[config.mk]
export PLATFORM = ihp-sg13g2
export DESIGN_NAME = mem_wb_skid_stage
export DESIGN_NICKNAME = d
export VERILOG_FILES = /design/src/rtl/mem_wb_skid_stage.sv
export SDC_FILE = /design/constraint.sdc
export NUM_CORES = 1
export LEC_CHECK = 0
export BUFFER_PORTS_ARGS = -buffer_cell sg13g2_buf_2
export CAP_MARGIN = 20
export CORE_MARGIN = 24
export CORE_UTILIZATION = 57
export CTS_BUF_LIST = sg13g2_buf_4
export DETAILED_ROUTE_END_ITERATION = 8
export GPL_TIMING_DRIVEN = 0
export PLACE_DENSITY = 0.81
export REMOVE_ABC_BUFFERS = 1
export SLEW_MARGIN = 25
export SYNTH_ARGS = -nofsm -noshare
export SYNTH_HDL_FRONTEND = slang
export SYNTH_SLANG_ARGS = --single-unit
[constraint.sdc]
create_clock -name clk -period 2.3 [get_ports clk]
set_input_delay 0.69 -clock clk [delete_from_list [all_inputs] [get_ports clk]]
set_output_delay 0.69 -clock clk [all_outputs]
set_load 0.02 [all_outputs]
[src/rtl/mem_wb_skid_stage.sv]
// MEM->WB pipeline register with valid/ready flow control and a two-entry skid buffer.
// in_ready is decoded from registered state only, so WB back-pressure never reaches MEM combinationally.
module mem_wb_skid_stage #(
    parameter int unsigned DATA_W        = 32,
    parameter int unsigned RD_W          = 5,
    parameter int unsigned ZERO_SUPPRESS = 1,
    parameter int unsigned CNT_W         = 16
) (
    input  logic              clk,
    input  logic              reset,
    input  logic              flush,
    input  logic              in_valid,
    output logic              in_ready,
    input  logic [DATA_W-1:0] in_mem_read_data,
    input  logic [DATA_W-1:0] in_alu_result,
    input  logic [RD_W-1:0]   in_rd,
    input  logic              in_reg_write,
    input  logic              in_mem_to_reg,
    output logic              out_valid,
    input  logic              out_ready,
    output logic [DATA_W-1:0] out_mem_read_data,
    output logic [DATA_W-1:0] out_alu_result,
    output logic [RD_W-1:0]   out_rd,
    output logic              out_reg_write,
    output logic              out_mem_to_reg,
    output logic [DATA_W-1:0] out_wb_data,
    output logic [CNT_W-1:0]  stall_count
);

    typedef struct packed {
        logic [DATA_W-1:0] mem_read_data;
        logic [DATA_W-1:0] alu_result;
        logic [RD_W-1:0]   rd;
        logic              reg_write;
        logic              mem_to_reg;
    } beat_t;

    // EMPTY: nothing held, ONE: main valid, FULL: main and skid valid.
    typedef enum logic [1:0] {
        EMPTY,
        ONE,
        FULL
    } state_t;

    state_t state;
    beat_t  main_q;
    beat_t  skid_q;
    beat_t  in_beat;
    logic   acc;
    logic   pop;

    assign in_ready  = (state != FULL);
    assign out_valid = (state != EMPTY);
    assign acc       = in_valid && in_ready;
    assign pop       = out_valid && out_ready;

    // NOTE: every field is assigned before the conditional override, so no latch is inferred.
    always_comb begin
        in_beat.mem_read_data = in_mem_read_data;
        in_beat.alu_result    = in_alu_result;
        in_beat.rd            = in_rd;
        in_beat.reg_write     = in_reg_write;
        in_beat.mem_to_reg    = in_mem_to_reg;
        if (ZERO_SUPPRESS != 0 && in_rd == '0) begin
            in_beat.reg_write = 1'b0;
        end
    end

    // NOTE: sequential state uses non-blocking assignments so every register samples pre-edge values.
    always_ff @(posedge clk) begin
        if (reset) begin
            state       <= EMPTY;
            // NOTE: the payload registers are reset because their contents drive out_* directly and must read 0.
            main_q      <= '0;
            skid_q      <= '0;
            stall_count <= '0;
        end else begin
            if (out_valid && !out_ready && !flush && stall_count != '1) begin
                stall_count <= stall_count + CNT_W'(1);
            end

            if (flush) begin
                state <= EMPTY;
            end else begin
                case (state)
                    EMPTY: begin
                        if (acc) begin
                            main_q <= in_beat;
                            state  <= ONE;
                        end
                    end
                    ONE: begin
                        if (acc && pop) begin
                            main_q <= in_beat;
                        end else if (acc) begin
                            skid_q <= in_beat;
                            state  <= FULL;
                        end else if (pop) begin
                            state <= EMPTY;
                        end
                    end
                    FULL: begin
                        if (pop) begin
                            main_q <= skid_q;
                            state  <= ONE;
                        end
                    end
                    default: state <= EMPTY;
                endcase
            end
        end
    end

    assign out_mem_read_data = main_q.mem_read_data;
    assign out_alu_result    = main_q.alu_result;
    assign out_rd            = main_q.rd;
    assign out_mem_to_reg    = main_q.mem_to_reg;
    assign out_reg_write     = main_q.reg_write && out_valid;
    assign out_wb_data       = main_q.mem_to_reg ? main_q.mem_read_data : main_q.alu_result;

endmodule

==> results.yml <==
hold_path:
  min_from: "skid_q[47]"
  min_to: "skid_q[47]"
  hp-class: "flip-flop to flip-flop"
  hold_path_depth: 2
synthesis:
  synth_warnings: 1
  synth_seq_cells: 160
  synth-compound-area-share_pct: 9.53
  synth_xor_area_share_pct: 0
  muxShareOfSynthArea_pct: 12.3
  synthSimpleGateAreaFrac_pct: 19.1
  synth_top_area_cell: "dfrbpq_1"
  synth_top_area_share_pct: 49.1
  synth_comb_area_leader: "simple AND/OR/NAND/NOR gates"
  synth_area_leaders: "dfrbpq_1 (49%), mux2_1 (12%), a21oi_1 (9.1%)"
  synth.avg_cell_area_sq_um: 16.7
  synth_area_sq_um: 16000
  syn_inst: 958
  ys_types: 31
  yosysSeqAreaShare_pct: 49.1
outcome:
  status: "complete, but fails checks"
  violations: "max-fanout violations"
cells_and_area:
  diodes: 0
  drive_gt1_share_pct: 19.4
  regMostFlops: "skid_q"
  largest_reg_flops: 71
  final_cell_mix: "buf_2 (200), a21oi_1 (160), tiehi (160), dfrbpq_1 (159), nor3_1 (152)"
  mostFrequentLayoutCell: "buf_2"
  nNetsFinal: 1411
  syn_to_final_growth_pct: 19.1
timing:
  tightestPinTransition_ns: 0.349
  drv_fanout: 1
  tns_ns: 0
  maxSlewViolCount: 0
  finalSetupViolations: 0
  finalCritPeriodShare_pct: 91.7
  fin_crit_ns: 2.11
  hold_slack_ns: 0.296
  fmax_mhz: 474
  grt_setup_unrepaired: "no"
  maxSlewHeadroom_pct: 86.1
  hold_viol: 0
  layout_setup_ws_ns: 0.190
  finalClockSkew_ns: 0.00634
detailed_routing:
  ant_nets: 0
  via_per_inst: 5.80
  wl_per_cell_um: 28.7
  drt_iter0_markers: 415
  wl_um: 38200
  drc: 0
  num_vias: 7737
  drt_pass1_iterations: 4
grt:
  grt_util_all_layers_pct: 10.8
  antenna_found_initial: 0
  grt_overflow: 0
  grt_max_degree: 17
  grt_pass1_wl_um: 57100
  grt_pass1_vias: 7957
setup_path:
  worst-setup-path-type: "flip-flop to primary output"
  cp.arrival_ns: 1.42
  regToRegStartpoint: "state[0]"
  cpLargestDelayFamily: "buffers and inverters"
  critPathBufInv: 3
  cp-start-kind: "flip-flop"
  crit_start: "out_mem_to_reg"
  r2r-end: "skid_q[29]"
  slowest_stage: "dfrbpq_2"
  cp_common_cell: "buf_2"
  critical-path-max-stage-delay_ns: 0.29
  rrSetupSlack_ns: 0.61
  worstPathCellList: "buf_2, buf_2, mux2_1, buf_2"
  cp.required_ns: 1.61
  worstRegToRegCells: 9
  path_max_fanout: 8
  endpoint_kind: "primary output"
place:
  port_buffers: 196
  pre_cts_ws_ns: -0.0462
  gp_congestion: 0.545
  hpwl_um: 29700
die:
  fp-row-count: 43
  io_pins: 197
  chipWidth_um: 215
  start_util_pct: 58.8
  die_h_um: 215
  die_area_sq_um: 46400
  taps: 0
  fp.coreArea_sq_um: 27200
clock_tree:
  clk_path_buf_depth: 3
  cts_hold_buf: 0
  cts-root-buf: "buf_4"
  cts_sinks: 160
  postCtsSetupRepairBufs: 0
  clk_latency_ns: 0.40
  cts_buffers: 49
  cts_tree: "done"
  htreeDepth: 5
  cts.reportedPaths.clkPinSlew_ns: 0.04
power:
  clkPwrFrac_pct: 24.6
  p_seq_share_pct: 65.4
  powerDensity_nw_per_um2: 316
  p_sw_share_pct: 18.5
  power.leakage_nw: 598
  p_switching_mw: 1.11
  ir_worst_vdd_mv: 5.62
  comb_power_share_pct: 10.0
  p_int_mw: 4.89
run:
  cap_viol_max_count: 0
-- power by group through the flow --
stage	Clock (mW)	Sequential, mW	Combinational, mW
final	1.48	3.92	0.599
after global routing	1.61	3.93	0.654
after CTS	1.48	3.92	0.596
after detailed placement	0	3.96	0.597
after global placement	0	3.97	0.551
after floorplan	0	4.00	0.253
-- what timing repair did --
action                     in CTS  in global routing
pin swaps                       0                  0
setup endpoints to repair      15                  1
gates resized for setup         6                  1
-- worst reg2reg max path, stage by stage (launching register included) --
cell and delay [ns]:
dfrbpq_1 0.19, buf_1 0.16, nand2b_1 0.14, nor3_1 0.15, buf_1 0.20, buf_1 0.18
buf_1 0.15, buf_1 0.22, nand2_1 0.10, a21oi_1 0.07
-- layout make-up --
class,count,area (sq um)
Multi-Input combinational cell,631,6530
Inverter,9,50.8
Sequential cell,160,7840
Fill cell,1351,8140
Timing Repair Buffer,324,2720
Clock buffer,49,711
Tie cell,160,1160
-- worst max-delay path by stage --
stage / cells past startpoint / endpoint
after floorplan: 4 / skid_q[1]
after global placement: 4 / skid_q[1]
after detailed placement: 10 / out_alu_result[3]
after CTS: 6 / in_ready
after global routing: 6 / in_ready
final: 4 / out_wb_data[11]
-- metrics by stage --
stage                     utilization, %  total power, mW  cell area, sq um  std cells
after floorplan                        -             4.25             15600        960
after global placement              63.9             4.52             17400       1156
after detailed placement            67.4             4.56             18300       1285
after CTS                           70.0             6.00             19000       1333
after global routing                70.0             6.19             19000       1333
final                               70.0             6.00             19000       1333
-- cells in the mapped netlist (all sizes together) --
cell type  instances
nand2            145
nand3b             1
tiehi              1
nand3              7
nor3             154
a22oi              1
and4               3
and2               5
nor4               7
buf              157
a221oi             1
inv                9
mux2             108
nand2b             3
nand4              6
nor2b             11
dfrbpq           160
o21ai              5
or3                1
and3               2
or2                1
nor2              10
a21oi            160
-- layer usage --
metal / routed length [um] / track usage (%) / share of wire [%] / vias up
Metal4: 1010 / 0.250 / 2.6 / 0
Metal3: 17200 / 17.3 / 45 / 160
Metal1: - / - / - / 3964
Metal5: 0 / 0 / 0 / -
Metal2: 20000 / 26.9 / 52 / 3613
-- cell families after synthesis --
| kind of cell | count (synthesis) |
|---|---|
| simple gates | 356 |
| compound gates | 167 |
| buf+inv | 166 |
| flops | 160 |
| mux | 108 |
| other cells | 1 |
No activity file was read; power rests on OpenSTA's default activity.
